This design was run with a modified .lib file in place of the original IHP SG13G2 PDK's. Gate delays, capacitances and power were changed (see the excerpt below), so these are not the results of the original IHP SG13G2. The PDK's .lef, .gds and wire RC files are unchanged.

File: config.mk
export PLATFORM = ihp-sg13g2
export DESIGN_NAME = lc3_writeback_flat
export DESIGN_NICKNAME = d
export VERILOG_FILES = /design/src/rtl/lc3_wb_pkg.sv /design/src/rtl/lc3_writeback_if.sv /design/src/rtl/lc3_regfile.sv /design/src/rtl/lc3_writeback.sv /design/src/flat_wrapper.sv
export SDC_FILE = /design/constraint.sdc
export NUM_CORES = 1
export LEC_CHECK = 0
export BUFFER_PORTS_ARGS = -buffer_cell sg13g2_buf_4
export CELL_PAD_IN_SITES_DETAIL_PLACEMENT = 1
export CELL_PAD_IN_SITES_GLOBAL_PLACEMENT = 1
export CORE_MARGIN = 20
export CORE_UTILIZATION = 45
export DETAILED_ROUTE_END_ITERATION = 10
export LIB_FILES = /design/modified/sg13g2_stdcell_typ_1p20V_25C.lib
export PLACE_DENSITY_LB_ADDON = 0.1
export SLEW_MARGIN = 10
export SYNTH_ARGS = -nofsm -noshare
export SYNTH_HDL_FRONTEND = slang
export SYNTH_HIERARCHICAL = 1
export SYNTH_SLANG_ARGS = --single-unit
File: constraint.sdc
create_clock -name clock -period 1.8 [get_ports clock]
set_clock_uncertainty 0.15 [all_clocks]
set_input_delay 0.36 -clock clock [delete_from_list [all_inputs] [get_ports clock]]
set_output_delay 0.36 -clock clock [all_outputs]
set_load 0.02 [all_outputs]
File: src/rtl/lc3_wb_pkg.sv
// lc3_wb_pkg: shared types, sizes and condition-code helpers for the LC3 writeback stage.
package lc3_wb_pkg;
    localparam int NUM_REGS = 8;
    localparam int DATA_W   = 16;
    localparam int AW       = $clog2(NUM_REGS);
    typedef enum logic [1:0] {
        WB_ALU     = 2'b00,
        WB_MEM     = 2'b01,
        WB_PC      = 2'b10,
        WB_ILLEGAL = 2'b11
    } wb_sel_t;
    localparam logic [2:0] PSR_N = 3'b100;
    localparam logic [2:0] PSR_Z = 3'b010;
    localparam logic [2:0] PSR_P = 3'b001;
    typedef logic [AW-1:0] reg_addr_t;
    function automatic logic [2:0] psr_of(input logic [DATA_W-1:0] d);
        return d[DATA_W-1] ? PSR_N : (d == '0) ? PSR_Z : PSR_P;
    endfunction
endpackage

File: src/rtl/lc3_writeback_if.sv
// lc3_writeback_if: execute_out bundle into writeback plus the register read-back path.
interface lc3_writeback_if;
    import lc3_wb_pkg::*;
    logic                enable_writeback;
    logic [1:0]          W_Control_in;
    reg_addr_t           dr;
    logic [DATA_W-1:0]   aluout;
    logic [DATA_W-1:0]   pcout;
    logic [DATA_W-1:0]   memout;
    reg_addr_t           sr1;
    reg_addr_t           sr2;
    logic [DATA_W-1:0]   VSR1;
    logic [DATA_W-1:0]   VSR2;
    logic [2:0]          psr;
    logic                wb_error;
    modport master (
        output enable_writeback, W_Control_in, dr, aluout, pcout, memout, sr1, sr2,
        input  VSR1, VSR2, psr, wb_error
    );
    modport slave (
        input  enable_writeback, W_Control_in, dr, aluout, pcout, memout, sr1, sr2,
        output VSR1, VSR2, psr, wb_error
    );
endinterface

File: src/rtl/lc3_regfile.sv
// lc3_regfile: 8x16 architectural registers, one synchronous write port, two async read ports.
module lc3_regfile
    import lc3_wb_pkg::*;
(
    input  logic              clock,
    input  logic              reset,
    input  logic              i_we,
    input  reg_addr_t         i_waddr,
    input  logic [DATA_W-1:0] i_wdata,
    input  reg_addr_t         i_raddr1,
    input  reg_addr_t         i_raddr2,
    output logic [DATA_W-1:0] o_rdata1,
    output logic [DATA_W-1:0] o_rdata2
);
    logic [DATA_W-1:0] r_mem [NUM_REGS];

    always_ff @(posedge clock or negedge reset) begin
        if (!reset) r_mem <= '{default: '0};
        else if (i_we) r_mem[i_waddr] <= i_wdata;
    end

    // No bypass: a read of the register being written returns its old value.
    assign o_rdata1 = r_mem[i_raddr1];
    assign o_rdata2 = r_mem[i_raddr2];
endmodule

File: src/rtl/lc3_writeback.sv
// lc3_writeback: selects the execute/memory result, commits it to the register file,
// and maintains the NZP condition codes and a sticky illegal-select flag.
module lc3_writeback
    import lc3_wb_pkg::*;
(
    input  logic            clock,
    input  logic            reset,
    lc3_writeback_if.slave  wb
);
    wb_sel_t           w_sel;
    logic [DATA_W-1:0] w_data;
    logic              w_commit;
    logic              w_illegal;
    logic [2:0]        r_psr;
    logic              r_err;

    assign w_sel  = wb_sel_t'(wb.W_Control_in);
    assign w_data = (w_sel == WB_ALU) ? wb.aluout :
                    (w_sel == WB_MEM) ? wb.memout : wb.pcout;
    // Enable is tested first so an undriven select is ignored while idle.
    assign w_commit  = wb.enable_writeback && (w_sel != WB_ILLEGAL);
    assign w_illegal = wb.enable_writeback && (w_sel == WB_ILLEGAL);

    lc3_regfile u_regfile (
        .clock    (clock),
        .reset    (reset),
        .i_we     (w_commit),
        .i_waddr  (wb.dr),
        .i_wdata  (w_data),
        .i_raddr1 (wb.sr1),
        .i_raddr2 (wb.sr2),
        .o_rdata1 (wb.VSR1),
        .o_rdata2 (wb.VSR2)
    );

    always_ff @(posedge clock or negedge reset) begin
        if (!reset) begin
            r_psr <= 3'b000;
            r_err <= 1'b0;
        end else begin
            if (w_commit) r_psr <= psr_of(w_data);
            if (w_illegal) r_err <= 1'b1;
        end
    end

    assign wb.psr      = r_psr;
    assign wb.wb_error = r_err;
endmodule

File: src/flat_wrapper.sv
// flat-port wrapper written by rule: the top's interface ports become plain ports
module lc3_writeback_flat import lc3_wb_pkg::*;
  (clock, reset, wb_enable_writeback, wb_W_Control_in, wb_dr, wb_aluout, wb_pcout, wb_memout, wb_sr1, wb_sr2, wb_VSR1, wb_VSR2, wb_psr, wb_wb_error);
  lc3_writeback_if wb_i ();
  input  logic clock;
  input  logic reset;
  input wire logic [$bits(wb_i.enable_writeback)-1:0] wb_enable_writeback;
  input wire logic [$bits(wb_i.W_Control_in)-1:0] wb_W_Control_in;
  input wire logic [$bits(wb_i.dr)-1:0] wb_dr;
  input wire logic [$bits(wb_i.aluout)-1:0] wb_aluout;
  input wire logic [$bits(wb_i.pcout)-1:0] wb_pcout;
  input wire logic [$bits(wb_i.memout)-1:0] wb_memout;
  input wire logic [$bits(wb_i.sr1)-1:0] wb_sr1;
  input wire logic [$bits(wb_i.sr2)-1:0] wb_sr2;
  output wire logic [$bits(wb_i.VSR1)-1:0] wb_VSR1;
  output wire logic [$bits(wb_i.VSR2)-1:0] wb_VSR2;
  output wire logic [$bits(wb_i.psr)-1:0] wb_psr;
  output wire logic [$bits(wb_i.wb_error)-1:0] wb_wb_error;
  assign wb_i.enable_writeback = wb_enable_writeback;
  assign wb_i.W_Control_in = wb_W_Control_in;
  assign wb_i.dr = wb_dr;
  assign wb_i.aluout = wb_aluout;
  assign wb_i.pcout = wb_pcout;
  assign wb_i.memout = wb_memout;
  assign wb_i.sr1 = wb_sr1;
  assign wb_i.sr2 = wb_sr2;
  assign wb_VSR1 = wb_i.VSR1;
  assign wb_VSR2 = wb_i.VSR2;
  assign wb_psr = wb_i.psr;
  assign wb_wb_error = wb_i.wb_error;
  lc3_writeback u_core (.clock(clock), .reset(reset), .wb(wb_i));
endmodule
File: ihp-sg13g2_excerpts/config.mk
# From ihp-sg13g2/config.mk (excerpt)
# The design's config.mk overrides what is set with ?=.
export DONT_USE_CELLS += \
sg13g2_lgcp_1 \
sg13g2_sighold \
sg13g2_slgcp_1 \
sg13g2_dfrbp_2
export IO_PLACER_V ?= Metal2
export IO_PLACER_H ?= Metal3
export CORE_MARGIN ?= 17.5
export PLACE_DENSITY ?= 0.65
export MIN_ROUTING_LAYER    ?= Metal2
export MAX_ROUTING_LAYER    ?= Metal5
File: ihp-sg13g2_excerpts/tech.lef
# From ihp-sg13g2/lef/sg13g2_tech.lef (excerpt)
LAYER Metal1
  TYPE ROUTING ;
  DIRECTION HORIZONTAL ;
  PITCH 0.42 ;
  WIDTH 0.16 ;
END Metal1
LAYER Metal2
  TYPE ROUTING ;
  DIRECTION VERTICAL ;
  PITCH 0.48 ;
  WIDTH 0.20 ;
END Metal2
LAYER Metal3
  TYPE ROUTING ;
  DIRECTION HORIZONTAL ;
  PITCH 0.42 ;
  WIDTH 0.20 ;
END Metal3
LAYER Metal4
  TYPE ROUTING ;
  DIRECTION VERTICAL ;
  PITCH 0.48 ;
  WIDTH 0.20 ;
END Metal4
LAYER Metal5
  TYPE ROUTING ;
  DIRECTION HORIZONTAL ;
  PITCH 0.42 ;
  WIDTH 0.20 ;
END Metal5
# From ihp-sg13g2/lef/sg13g2_stdcell.lef (excerpt)
SITE CoreSite
  CLASS CORE ;
  SIZE 0.48 BY 3.78 ;
END CoreSite
File: ihp-sg13g2_excerpts/setRC.tcl
# From ihp-sg13g2/setRC.tcl (excerpt)
# kohm/um and pF/um, for estimates until the routed wires are extracted.
set_layer_rc -layer Metal2 -resistance 2.53519E-03 -capacitance 1.69121E-04
set_layer_rc -layer Metal3 -resistance 1.54329E-03 -capacitance 1.82832E-04
set_layer_rc -layer Metal4 -resistance 6.31424E-04 -capacitance 1.66454E-04
set_layer_rc -layer Metal5 -resistance 6.84051E-04 -capacitance 8.57431E-05
set_wire_rc -signal -resistance 2.07259E-03 -capacitance 1.73072E-04
set_wire_rc -clock -resistance 2.48603E-03 -capacitance 1.44812E-04
File: ihp-sg13g2_excerpts/modified/cells.lib
/* modified .lib (not the original values) */
/* An excerpt, not the whole library; the values are the modified ones that the flow read. Cells:
   for some kinds of gate, the type with the most instances after synthesis of run 1. Some cells of
   the worst setup path after layout of run 1 are included. Delay tables are given for some arcs of
   that path, cut to the rows and columns near its slews and loads. Further tables are examples,
   with their first few index points only. Everything else is left out. */
/* /design/modified/sg13g2_stdcell_typ_1p20V_25C.lib (modified) */
library (sg13g2_stdcell_typ_1p20V_25C) {
  delay_model : table_lookup;
  capacitive_load_unit (1,pf);
  leakage_power_unit : "1pW";
  time_unit : "1ns";
  voltage_unit : "1V";
  input_threshold_pct_fall : 50;
  input_threshold_pct_rise : 50;
  nom_voltage : 1.2;
  output_threshold_pct_fall : 50;
  output_threshold_pct_rise : 50;
  slew_lower_threshold_pct_fall : 20;
  slew_lower_threshold_pct_rise : 20;
  slew_upper_threshold_pct_fall : 80;
  slew_upper_threshold_pct_rise : 80;
  power_lut_template (POWER_7x7ds1) {
    variable_1 : input_transition_time;
    variable_2 : total_output_net_capacitance;
  }
  lu_table_template (TIMING_DELAY_7x7ds1) {
    variable_1 : input_net_transition;
    variable_2 : total_output_net_capacitance;
  }
  power_lut_template (passive_POWER_7x1ds1) {
    variable_1 : input_transition_time;
  }
  cell (sg13g2_and4_1) {
    area : 14.5152;
    cell_leakage_power : 136.718;
    pin (X) {
      direction : "output";
      function : "(A*B*C*D)";
      max_capacitance : 0.3;
      timing () {
        related_pin : "A";
        timing_sense : positive_unate;
        timing_type : combinational;
        cell_rise (TIMING_DELAY_7x7ds1) {
          index_1 ("0.0186, 0.0966");
          index_2 ("0.001, 0.0234, 0.039");
          values ( \
            "0.0637185, 0.110124, 0.135642", \
            "0.0805616, 0.127351, 0.152824" \
          );
        }
      }
    }
    pin (A) {
      direction : "input";
      capacitance : 0.00253565;
    }
    pin (B) {
      direction : "input";
      capacitance : 0.0026705;
    }
    pin (C) {
      direction : "input";
      capacitance : 0.00266557;
    }
    pin (D) {
      direction : "input";
      capacitance : 0.00267409;
    }
  }
  cell (sg13g2_buf_2) {
    area : 9.072;
    pin (X) {
      direction : "output";
      function : "A";
      max_capacitance : 0.6;
      timing () {
        related_pin : "A";
        timing_sense : positive_unate;
        timing_type : combinational;
        cell_rise (TIMING_DELAY_7x7ds1) {
          index_1 ("0.0186, 0.0966");
          index_2 ("0.0468, 0.078, 0.1296");
          values ( \
            "0.10601, 0.142772, 0.203211", \
            "0.138367, 0.17509, 0.235486" \
          );
        }
      }
    }
    pin (A) {
      direction : "input";
      capacitance : 0.00311692;
    }
  }
  cell (sg13g2_buf_4) {
    area : 14.5152;
    pin (X) {
      direction : "output";
      function : "A";
      max_capacitance : 1.2;
      timing () {
        related_pin : "A";
        timing_sense : positive_unate;
        timing_type : combinational;
        cell_rise (TIMING_DELAY_7x7ds1) {
          index_1 ("0.0186, 0.0966, 0.174");
          index_2 ("0.001, 0.0936");
          values ( \
            "0.0595247, 0.123036", \
            "0.0945521, 0.159057", \
            "0.119338, 0.185921" \
          );
        }
        cell_fall (TIMING_DELAY_7x7ds1) {
          index_1 ("0.0186, 0.0966");
          index_2 ("0.001, 0.0936, 0.156");
          values ( \
            "0.0524535, 0.106383, 0.13613", \
            "0.0838699, 0.138646, 0.168525" \
          );
        }
      }
    }
    pin (A) {
      direction : "input";
      capacitance : 0.00440556;
    }
  }
  cell (sg13g2_buf_8) {
    area : 23.5872;
    cell_leakage_power : 498.737;
    pin (X) {
      direction : "output";
      function : "A";
      max_capacitance : 2.4;
      internal_power () {
        related_pin : "A";
        rise_power (POWER_7x7ds1) {
          index_1 ("0.0186, 0.0966");
          index_2 ("0.001, 0.1872, 0.312");
          values ( \
            "0.0287867, 0.032079, 0.0322455", \
            "0.0282196, 0.0304978, 0.0312855" \
          );
        }
      }
    }
    pin (A) {
      direction : "input";
      capacitance : 0.0101933;
    }
  }
  cell (sg13g2_dfrbpq_1) {
    area : 48.9888;
    cell_leakage_power : 678.986;
    pin (Q) {
      direction : "output";
      function : "IQ";
      max_capacitance : 0.3;
      timing () {
        related_pin : "CLK";
        timing_sense : non_unate;
        timing_type : rising_edge;
        cell_rise (TIMING_DELAY_7x7ds1) {
          index_1 ("0.0186, 0.0966");
          index_2 ("0.001, 0.0234");
          values ( \
            "0.112545, 0.15952", \
            "0.139596, 0.186985" \
          );
        }
      }
    }
    pin (CLK) {
      direction : "input";
      capacitance : 0.00329592;
      internal_power () {
        rise_power (passive_POWER_7x1ds1) {
          index_1 ("0.0186, 0.0966, 0.174");
          values ( \
            "0.00916884, 0.00884821, 0.00887013" \
          );
        }
      }
    }
    pin (D) {
      direction : "input";
      capacitance : 0.00168935;
    }
    pin (RESET_B) {
      direction : "input";
      capacitance : 0.00605313;
    }
    ff (IQ,IQN) {
      clear : "RESET_B'";
      clocked_on : "CLK";
      next_state : "D";
    }
  }
  cell (sg13g2_inv_1) {
    area : 5.4432;
    cell_leakage_power : 53.5527;
    pin (Y) {
      direction : "output";
      function : "!(A)";
      max_capacitance : 0.3;
      timing () {
        related_pin : "A";
        timing_sense : negative_unate;
        timing_type : combinational;
        cell_rise (TIMING_DELAY_7x7ds1) {
          index_1 ("0.0186, 0.0966, 0.174");
          index_2 ("0.001, 0.0234, 0.039");
          values ( \
            "0.0170687, 0.0704644, 0.106354", \
            "0.0330617, 0.105725, 0.143044", \
            "0.0410512, 0.133655, 0.175327" \
          );
        }
      }
    }
    pin (A) {
      direction : "input";
      capacitance : 0.00240866;
    }
  }
  cell (sg13g2_mux2_1) {
    area : 18.144;
    cell_leakage_power : 381.825;
    pin (X) {
      direction : "output";
      function : "(!S*A0)+(S*A1)";
      max_capacitance : 0.3;
      timing () {
        related_pin : "A0";
        timing_sense : positive_unate;
        timing_type : combinational;
        cell_fall (TIMING_DELAY_7x7ds1) {
          index_1 ("0.0186, 0.0966");
          index_2 ("0.001, 0.0234");
          values ( \
            "0.102045, 0.180197", \
            "0.135222, 0.214519" \
          );
        }
      }
      internal_power () {
        related_pin : "S";
        rise_power (POWER_7x7ds1) {
          index_1 ("0.0186, 0.0966");
          index_2 ("0.001, 0.0234, 0.039");
          values ( \
            "0.00798756, 0.00832249, 0.00834669", \
            "0.00790718, 0.00822512, 0.00827651" \
          );
        }
      }
    }
    pin (A0) {
      direction : "input";
      capacitance : 0.00250249;
    }
    pin (A1) {
      direction : "input";
      capacitance : 0.00259615;
    }
    pin (S) {
      direction : "input";
      capacitance : 0.00454528;
    }
  }
  cell (sg13g2_nand2_1) {
    area : 7.2576;
    cell_leakage_power : 62.5591;
    pin (Y) {
      direction : "output";
      function : "!(A*B)";
      max_capacitance : 0.3;
      timing () {
        related_pin : "A";
        timing_sense : negative_unate;
        timing_type : combinational;
        cell_rise (TIMING_DELAY_7x7ds1) {
          index_1 ("0.0186, 0.0966");
          index_2 ("0.001, 0.0234, 0.039");
          values ( \
            "0.0211277, 0.0807801, 0.120989", \
            "0.0406462, 0.120447, 0.162091" \
          );
        }
      }
    }
    pin (A) {
      direction : "input";
      capacitance : 0.00300137;
    }
    pin (B) {
      direction : "input";
      capacitance : 0.00309724;
    }
  }
  cell (sg13g2_nor2_1) {
    area : 7.2576;
    cell_leakage_power : 93.7036;
    pin (Y) {
      direction : "output";
      function : "!(A+B)";
      max_capacitance : 0.3;
      timing () {
        related_pin : "A";
        timing_sense : negative_unate;
        timing_type : combinational;
        cell_rise (TIMING_DELAY_7x7ds1) {
          index_1 ("0.0186, 0.0966");
          index_2 ("0.001, 0.0234");
          values ( \
            "0.0348168, 0.143521", \
            "0.0544568, 0.169353" \
          );
        }
      }
    }
    pin (A) {
      direction : "input";
      capacitance : 0.00291905;
    }
    pin (B) {
      direction : "input";
      capacitance : 0.0028023;
    }
  }
  cell (sg13g2_o21ai_1) {
    area : 9.072;
    cell_leakage_power : 100.046;
    pin (Y) {
      direction : "output";
      function : "!((A1+A2)*B1)";
      max_capacitance : 0.3;
      timing () {
        related_pin : "A1";
        timing_sense : negative_unate;
        timing_type : combinational;
        cell_rise (TIMING_DELAY_7x7ds1) {
          index_1 ("0.0186, 0.0966, 0.174");
          index_2 ("0.001, 0.0234, 0.039");
          values ( \
            "0.0414417, 0.138649, 0.20521", \
            "0.0591159, 0.15874, 0.225477", \
            "0.0706081, 0.175934, 0.242915" \
          );
        }
      }
    }
    pin (A1) {
      direction : "input";
      capacitance : 0.003911;
    }
    pin (A2) {
      direction : "input";
      capacitance : 0.0038751;
    }
    pin (B1) {
      direction : "input";
      capacitance : 0.00372317;
    }
  }
  cell (sg13g2_or2_1) {
    area : 9.072;
    cell_leakage_power : 99.9586;
    pin (X) {
      direction : "output";
      function : "(A+B)";
      max_capacitance : 0.3;
      timing () {
        related_pin : "A";
        timing_sense : positive_unate;
        timing_type : combinational;
        cell_rise (TIMING_DELAY_7x7ds1) {
          index_1 ("0.0186, 0.0966, 0.174");
          index_2 ("0.001, 0.0234, 0.039");
          values ( \
            "0.038893, 0.0844153, 0.114384", \
            "0.064536, 0.110419, 0.140425", \
            "0.0810729, 0.127556, 0.157533" \
          );
        }
      }
    }
    pin (A) {
      direction : "input";
      capacitance : 0.00274031;
    }
    pin (B) {
      direction : "input";
      capacitance : 0.0025498;
    }
  }
}
(results with the modified .lib)
==> The excerpt's cells in the synthesized netlist of run 1 <==
{ "synth_cell_usage": {"columns": ["lib_cell", "n", "area_um2"], "rows": [
  ["mux2_1", 163, 2957.5],
  ["dfrbpq_1", 132, 6466.5],
  ["buf_8", 14, 330.2],
  ["buf_4", 11, 159.7],
  ["buf_2", 8, 72.6],
  ["nand2_1", 5, 36.3],
  ["nor2_1", 5, 36.3],
  ["or2_1", 2, 18.1],
  ["and4_1", 1, 14.5],
  ["o21ai_1", 1, 9.1],
  ["inv_1", 1, 5.4],
  ["other types (10)", 114, 3383.9],
  ["total", 457, 13490.1]
]} }

==> Cell delays on the worst setup path of the routed design of run 1 <==
Loads are pin plus wire capacitance. Wire resistance can move a delay away from a plain table lookup.
{ "layout_launch": {"path_kind": "input port to output port", "input_arrival_ns": 0.3600} }
{ "layout_path_arcs": {"columns": ["lib_cell", "pins", "edges", "wire_delay_in_ns", "in_slew_ns", "fanout", "output_load_pF", "cell_delay_ns", "t_out_ns"], "rows": [
  ["buf_4", "A to X", "rise to rise", 0.0002, 0.0004, 6, 0.0470, 0.0821, 0.4423],
  ["buf_2", "A to X", "rise to rise", 0.0016, 0.0512, 6, 0.0751, 0.1523, 0.5961],
  ["mux4_1", "S0 to X", "rise to fall", 0.0006, 0.1334, 1, 0.0037, 0.2688, 0.8655],
  ["mux2_1", "A0 to X", "fall to fall", 0.0000, 0.0428, 1, 0.0154, 0.1627, 1.0283],
  ["buf_4", "A to X", "fall to fall", 0.0003, 0.0748, 1, 0.0224, 0.0875, 1.1161]
]} }
{ "layout_path_end": {"arrival_time_ns": 1.1164, "required_time_ns": 1.2900, "path_slack_ns": 0.1736} }

(results with the modified .lib)
==> results.md, run 1 <==
Run status:
- The flow ran to the end, but the final reports show violations.
- The checks that failed: fanout limit.

Critical path:
- The setup slack of the most critical reg-to-reg path is 1.29 ns.
- The number of logic stages on the critical path including buffering is 5.
- The arrival time of data at the critical path endpoint is 1.12 ns.
- The last element of the critical path is wb_VSR2[13].
- In this run the worst setup path begins at wb_sr2[2].
- In this design, the largest share of critical-path delay is due to multiplexers.
- The endpoint of the lowest-slack register-to-register path is u_core/u_regfile/r_mem[115]$_DFFE_PN0P_.
- The worst register-to-register path begins at u_core/u_regfile/r_mem[115]$_DFFE_PN0P_.
- On the worst path, the slowest cell contributes a delay of 0.27 ns.
- The master of the slowest instance on the critical path is sg13g2_mux4_1.
- The worst setup path is captured at an output pin.
- Walking the worst path, the cells encountered are buf_4, buf_2, mux4_1, mux2_1, buf_4.
- In this run the worst path has a maximum fanout of 6.
- STA classifies the critical path startpoint as an input port.
- Data on the critical path is required at its endpoint by 1.29 ns.
- The worst setup path is of the in2out kind.
- The cell depth of the worst flop-to-flop path is 1.
- The cell that appears most often on the critical path is sg13g2_buf_4.
- Together, buffers and inverters on the worst path number 3.

Detailed routing:
- The residual antenna-violating net count after detailed routing is 0.
- The average via count per standard cell is 7.03.
- The total via count after detailed routing is 4,592.
- The total DRC errors in the routed layout is 0.
- For this block, the initial DRC count from the detailed router was 188.
- The first detailed-routing pass ran for 4 iterations.
- Summed over all layers, the routed wires come to 28.9 mm.
- The wire length per cell is 44.3 µm.

Timing:
- Setup violations remaining at the end of the flow were counted as 0.
- The max-fanout violation count is 1.
- Subtracting the final worst setup slack from the clock period gives 1.63 ns.
- Based on the critical path, the design can be clocked at up to 615 MHz.
- Setup repair after global routing left no endpoint under its margin.
- For the pin with the worst max-slew slack, the measured transition is 0.519 ns.
- The final sum of negative setup slack is 0 ns.
- The number of pins with negative max-slew slack in the final report is 0.
- Of the available clock period, the critical path in the final layout requires 0.904.
- The final-report hold violation count is 0.
- The relative max-transition margin is 0.793.
- Setup slack closes at 0.174 ns.

Power:
- The fraction of power spent switching nets is 0.239.
- Of the total power, registers draw 0.471.
- The share of total power dissipated in the clock network is 0.349.
- Of the total power, combinational logic draws 0.180.
- The internal portion of total power is 0.00725 W.
- Power spread over the standard cell area amounts to 579 nW/µm².
- The leakage component of the power is 857 nW.
- The power dissipated by switching net loads is 0.00228 W.
- The worst voltage drop across the vdd grid is 12,300 µV.

Clock network:
- The worst-skew pair later-pin latency is 0.32 ns.
- The root buffer selected by CTS is sg13g2_buf_8.
- The clock passes through at most 3 buffers.
- TritonCTS built the clock tree.
- After clock tree synthesis, the repair step resized 0 gates.
- In this run the post-CTS setup repair buffer count came out at 0.
- In this run, post-CTS hold repair placed 0 buffers.
- The register clock-pin slew on the reported worst setup and hold paths is 0.02 ns.
- The clock tree synthesis step divided the H-tree into 5 levels.
- The number of clock buffers added by TritonCTS is 49.
- The clock net sink count is 132.

Placed design:
- The post-detailed-placement half-perimeter wirelength is 21.6 mm.
- Buffers placed on the I/O ports in this run total 97.
- The worst slack after detailed placement is 0.000935 ns.
- Routability-driven placement finished with a final weighted congestion of 0.597.
- After detailed placement, the total cell area comes to 14,900 µm².

Floorplanning:
- The boundary pin count is 98.
- During tapcell insertion the tool placed 0 well taps.
- From bottom edge to top edge, the die measures 213 µm.
- The initial cell density of the core is 0.459.
- The horizontal die dimension is 213 µm.
- The floorplan step defined a die boundary enclosing 45,400 µm².
- The core region is 29,400 µm².
- The floorplan has 45 rows.

Cells and area:
- The filler cells instantiated in the layout total 1,606.
- The number of antenna diodes in the final layout is 0.
- After the last flow step, the layout net total stands at 713.
- The relative area change from synthesis to final layout is 22.0%.
- The share of post-route cells with drive strength above 1 is 0.332.
- The post-route cell area is 16,500 µm².

Global routing:
- The first global-routing pass estimated 43.0 mm of wire.
- The initial antenna violation count is 0.
- Entering global routing, the biggest net connects 17 pins.
- In the global route stage, overall resource usage came out at 0.0873.
- The via count of the first global-routing pass is 5,358.
- The final global-route overflow total is 0.

Yosys:
- The average cell area after synthesis is 29.5 µm².
- After synthesis, the netlist uses 21 different library cells.
- After technology mapping, the gate count stands at 457.
- For this run, the register share of the synthesized area comes to 0.479.
- The synthesized netlist net count is 519.
- The cell area after synthesis is 13,500 µm².
- Synthesis inferred 132 register bits.
- During synthesis, Yosys emitted a total of 5 warnings.

Run:
- The max-capacitance violation count is 0.

Min path:
- The path class of the tightest hold or removal check is in2reg.
- The worst hold path begins at wb_enable_writeback.
## worst min path at each step
stage                                           to  depth (start not counted)
floorplan             u_core/wb.psr[0]$_DFFE_PN0P_                          2
global placement      u_core/wb.psr[0]$_DFFE_PN0P_                          2
detailed placement    u_core/wb.psr[0]$_DFFE_PN0P_                          2
finish              u_core/wb.wb_error$_DFFE_PN0P_                          3
global route        u_core/wb.wb_error$_DFFE_PN0P_                          3
CTS                 u_core/wb.wb_error$_DFFE_PN0P_                          3
## cells by family (layout without fill, tap and decap cells)
logic type      after synthesis  after routing  share of synthesized area
mux                         258            258                      0.446
flops                       132            132                      0.479
buf+inv                      41            237                     0.0543
simple gates                 25             25                     0.0198
compound gates                1              1                   0.000672
## flip-flops by register name, summed over array words and instances, names as in the netlist
| register | flops |
|---|---|
| u_core/wb.wb_error | 1 |
| u_core/wb.psr | 3 |
| u_core/u_regfile/r_mem | 128 |
## per-layer routing
metal   wire length [µm]  global-route usage  up-vias  part of all wire
Metal5                24                   0        -           0.00083
Metal4               264            0.000886        4            0.0091
Metal3             13700               0.151       41              0.47
Metal2             14900               0.203     2205              0.52
Metal1                 -                   -     2342                 -
## layout by cell type (no fill, tap or decap), drive strengths merged
| master | n |
|---|---|
| o21ai | 1 |
| nor4 | 4 |
| nor2 | 6 |
| buf | 236 |
| mux4 | 64 |
| dfrbpq | 132 |
| and4 | 1 |
| nand2b | 5 |
| or2 | 2 |
| nand2 | 5 |
| mux2 | 194 |
| inv | 1 |
| nand3 | 2 |
## metrics by stage
stage | std cells | power, W | util | hold WS, ns
after floorplan | 457 | 0.00554 | - | 0.0818
after global placement | 600 | 0.00618 | 0.508 | 0.0542
after detailed placement | 600 | 0.00623 | 0.508 | 0.0697
after CTS | 653 | 0.00958 | 0.560 | 0.0277
after global routing | 653 | 0.00992 | 0.560 | 0.0218
final | 653 | 0.00952 | 0.560 | 0.0430
## worst min-delay path: cells and delay by family
kind / cells / cell delay [ns]
AND/OR/NAND/NOR: 2 / 0.08
buffers and inverters: 1 / 0.05
## area by class of cell
type	instances	area (µm²)	share of cell area
clock buffer	53	1540	0.0936
inverter	1	5.44	0.000331
timing repair buffer	183	2160	0.131
multi-input combinational	284	6290	0.382
sequential	132	6470	0.393
## synthesized netlist by cell type (all sizes together)
library cell / count / area (µm²)
nor2: 6 / 47.2
or2: 2 / 18.1
inv: 1 / 5.44
nand2: 5 / 36.3
buf: 40 / 728
o21ai: 1 / 9.07
and4: 1 / 14.5
nand3: 2 / 18.1
nor4: 4 / 76.2
mux2: 194 / 3580
mux4: 64 / 2440
nand2b: 5 / 56.2
dfrbpq: 132 / 6470
## power by group through the flow
stage / sequential (W) / clock [W] / combinational (W)
after floorplan: 0.00436 / 0 / 0.00119
after global placement: 0.00448 / 0 / 0.00170
after detailed placement: 0.00450 / 0 / 0.00173
after CTS: 0.00449 / 0.00335 / 0.00175
after global routing: 0.00456 / 0.00350 / 0.00186
final: 0.00448 / 0.00332 / 0.00172
Note: power is estimated with default switching activity, not from simulation.
==> run 2, diff against run 1 <==
--- a/config.mk
+++ b/config.mk
@@ -5,14 +5,15 @@
 export SDC_FILE = /design/constraint.sdc
 export NUM_CORES = 1
 export LEC_CHECK = 0
-export BUFFER_PORTS_ARGS = -buffer_cell sg13g2_buf_4
 export CELL_PAD_IN_SITES_DETAIL_PLACEMENT = 1
 export CELL_PAD_IN_SITES_GLOBAL_PLACEMENT = 1
 export CORE_MARGIN = 20
 export CORE_UTILIZATION = 45
 export DETAILED_ROUTE_END_ITERATION = 10
+export DONT_BUFFER_PORTS = 1
 export LIB_FILES = /design/modified/sg13g2_stdcell_typ_1p20V_25C.lib
 export PLACE_DENSITY_LB_ADDON = 0.1
+export SETUP_SLACK_MARGIN = 0.1
 export SLEW_MARGIN = 10
 export SYNTH_ARGS = -nofsm -noshare
 export SYNTH_HDL_FRONTEND = slang
(results with the modified .lib)
==> run 2 against run 1 <==
The run ends with hold timing, fanout limit unresolved. Core utilization is 6.3 points lower. Register-to-register slack worse by 0.02 ns. Cell count is 22% lower. Sequential cell count stayed put. Global-route usage is 0.70 points lower. Critical endpoint unchanged.
==> results.md, run 2 (synthesized netlist as in run 1, its figures left out) <==
Placed design:
- The final RePlAce weighted congestion is 0.642.
- The post-detailed-placement half-perimeter wirelength is 17.8 mm.
- During placement, the flow inserted port buffers numbering 0.

Critical path:
- For this run, the slowest stage of the critical path takes 0.23 ns.
- The signal on the critical path passes through mux4_1, mux2_1.
- The category of the most critical setup path is reg2out.
- The worst setup path is launched from a register.
- The arrival time of data at the critical path endpoint is 0.91 ns.
- The worst endpoint required time is 1.29 ns.
- The endpoint kind of the worst setup timing path is an output pin.
- The slowest stage of the critical path belongs to the cell sg13g2_mux4_1.
- Of all nets on the critical path, the largest fanout is 3.

Detailed routing:
- The detailed router placed 4,083 vias in this run.
- In the routed layout, each cell is associated on average with a via count of 8.04.
- After the first detailed-routing iteration, the DRC count stood at 136.
- For this run, the detailed router's first-pass iteration total came to 4.
- Wires add up to 26.8 mm.
- The wire length per cell is 52.7 µm.
- The residual antenna-violating net count after detailed routing is 0.
- The total DRC errors in the routed layout is 0.

Clock network:
- The clock tree synthesis step divided the H-tree into 5 levels.
- The number of hold buffers added after CTS was 2.
- No sink is reached through more buffers than the 3 on the longest clock path.
- The cell sitting at the root of the clock tree is a sg13g2_buf_8.
- The clock net in this run drives a total of 132 sinks.
- The worst-skew pair later-pin latency is 0.32 ns.
- The setup fix buffers added after clock tree synthesis is 0.
- The TritonCTS clock tree is built.
- After clock tree synthesis, the clock-pin slew on the worst setup and hold paths is 0.02 ns.
- The number of buffers inserted during clock tree synthesis is 49.
- Gates resized during post-CTS repair numbered 0.

Timing:
- The relative max-transition margin is 0.860.
- For the pin with the worst max-slew slack, the measured transition is 0.351 ns.
- Setup repair after global routing left no endpoint under its margin.
- The number of pins with negative max-slew slack in the final report came to 0.
- The worst path needs 1.42 ns of the cycle, external delays included.
- The max-fanout violation count is 1.
- Summed over all failing endpoints, the final setup total negative slack is 0 ns.
- The final-report hold violation count is 11.
- The worst hold margin is -0.0223 ns.
- Of the available clock period, the critical path in the final layout requires 0.791.
- The top achievable clock speed is 702 MHz.
- The total setup violations reported at the end of the flow is 0.

Floorplanning:
- The die covers 45,400 µm².
- The boundary pin count is 98.
- After floorplanning, the core was divided into 45 placement rows.
- The horizontal die dimension is 213 µm.
- The region available for standard cell placement spans 29,400 µm².
- The number of well-tap cells placed is 0.
- The chip height is 213 µm.
- The initial cell density of the core is 0.459.

Cells and area:
- The antenna diode count is 0.
- The number of flip-flops in the largest register is 128.
- The top cell types in the final layout, fill and taps aside, are 163 x sg13g2_mux2_1, 132 x sg13g2_dfrbpq_1, 64 x sg13g2_mux4_1, 33 x sg13g2_buf_8, 33 x sg13g2_buf_1.
- The register ranked first by flip-flop count is u_core/u_regfile/r_mem.
- The total number of nets in the final design is 568.
- Relative to the synthesized area, the layout overhead comes to 8.24%.
- The share of post-route cells with drive strength above 1 is 0.183.
- Once layout is complete, the utilization of the core stands at 0.497.
- The library cell used most frequently in the layout, excluding fill and tap cells, is sg13g2_mux2_1.

Global routing:
- The first-pass GRT wire length is 39.5 mm.
- After global routing the overflow that remains totals 0.
- Entering global routing, the biggest net connects 133 pins.
- The total global-route track usage is 0.0804.
- The via count of the first global-routing pass is 4,744.
- The initial antenna violation count is 0.

Power:
- The worst voltage drop across the vdd grid is 3790 µV.
- The leakage component of the power is 952 nW.
- The power per cell area is 623 nW/µm².

Min path:
- In this run the worst hold path is classified as in2async.

Run status:
- The flow ran to the end, but the final reports show violations.
- The final reports fail on hold timing, fanout limit.

Run:
- Across the run, the number of max-cap violations was 0.
run 2: changes by cell type in the layout (fill, tap and decap cells not counted):
cell / delta
sg13g2_buf_4: -100
sg13g2_buf_1: -23
sg13g2_buf_2: -20
sg13g2_buf_8: -4
sg13g2_dlygate4sd3_1: +2
run 2: worst paths after layout:
path                                                      endpoint  depth (start not counted)                                    from  slack [ns]
setup / recovery                                       wb_VSR2[13]                          2  u_core/u_regfile/r_mem[93]$_DFFE_PN0P_        0.38
hold / removal             u_core/u_regfile/r_mem[111]$_DFFE_PN0P_                          0                                   reset       -0.02
setup reg to reg                      u_core/wb.psr[1]$_DFFE_PN0P_                          1            u_core/wb.psr[1]$_DFFE_PN0P_        1.27
hold reg to reg             u_core/u_regfile/r_mem[68]$_DFFE_PN0P_                          1  u_core/u_regfile/r_mem[68]$_DFFE_PN0P_        0.12
max in group asynchronous   u_core/u_regfile/r_mem[11]$_DFFE_PN0P_                          0                                   reset        1.36
min in group clock                    u_core/wb.psr[0]$_DFFE_PN0P_                          3                     wb_enable_writeback        0.06
run 2: critical path: cells and delay by family, from the launching register on:
kind	cells	cell delay, ns
multiplexers	2	0.45
flip-flops	1	0.13
run 2: area by class of cell:
class | count | area (µm²)
Fill cell | 1622 | 14800
Inverter | 1 | 5.44
Clock buffer | 53 | 1540
Multi-Input combinational cell | 284 | 6290
Timing Repair Buffer | 38 | 299
Sequential cell | 132 | 6470
run 2: per-stage QoR:
step | hold WS [ns] | setup slack (ns) | total power, W | cell area, µm² | instances
finish | -0.0223 | 0.376 | 0.00909 | 14600 | 508
global route | 0.00448 | 0.300 | 0.00945 | 14600 | 508
CTS | 0.0270 | 0.303 | 0.00916 | 14600 | 508
detailed placement | 0.113 | 0.163 | 0.00581 | 13000 | 453
global placement | 0.109 | 0.176 | 0.00577 | 13000 | 453
floorplan | 0.0818 | 0.352 | 0.00554 | 13500 | 457
run 2: metal layers:
layer	up-vias	GRT usage	wire, µm
Metal2	2012	0.190	13900
Metal1	2056	-	-
Metal3	15	0.137	12800
Metal4	0	0	81
Metal5	-	0	0
run 2: power by group:
part / internal, W / switching (W)
Clock: 0.00209 / 0.00124
Combinational: 0.000802 / 0.000493
Sequential: 0.00412 / 0.000357
Total: 0.00701 / 0.00208
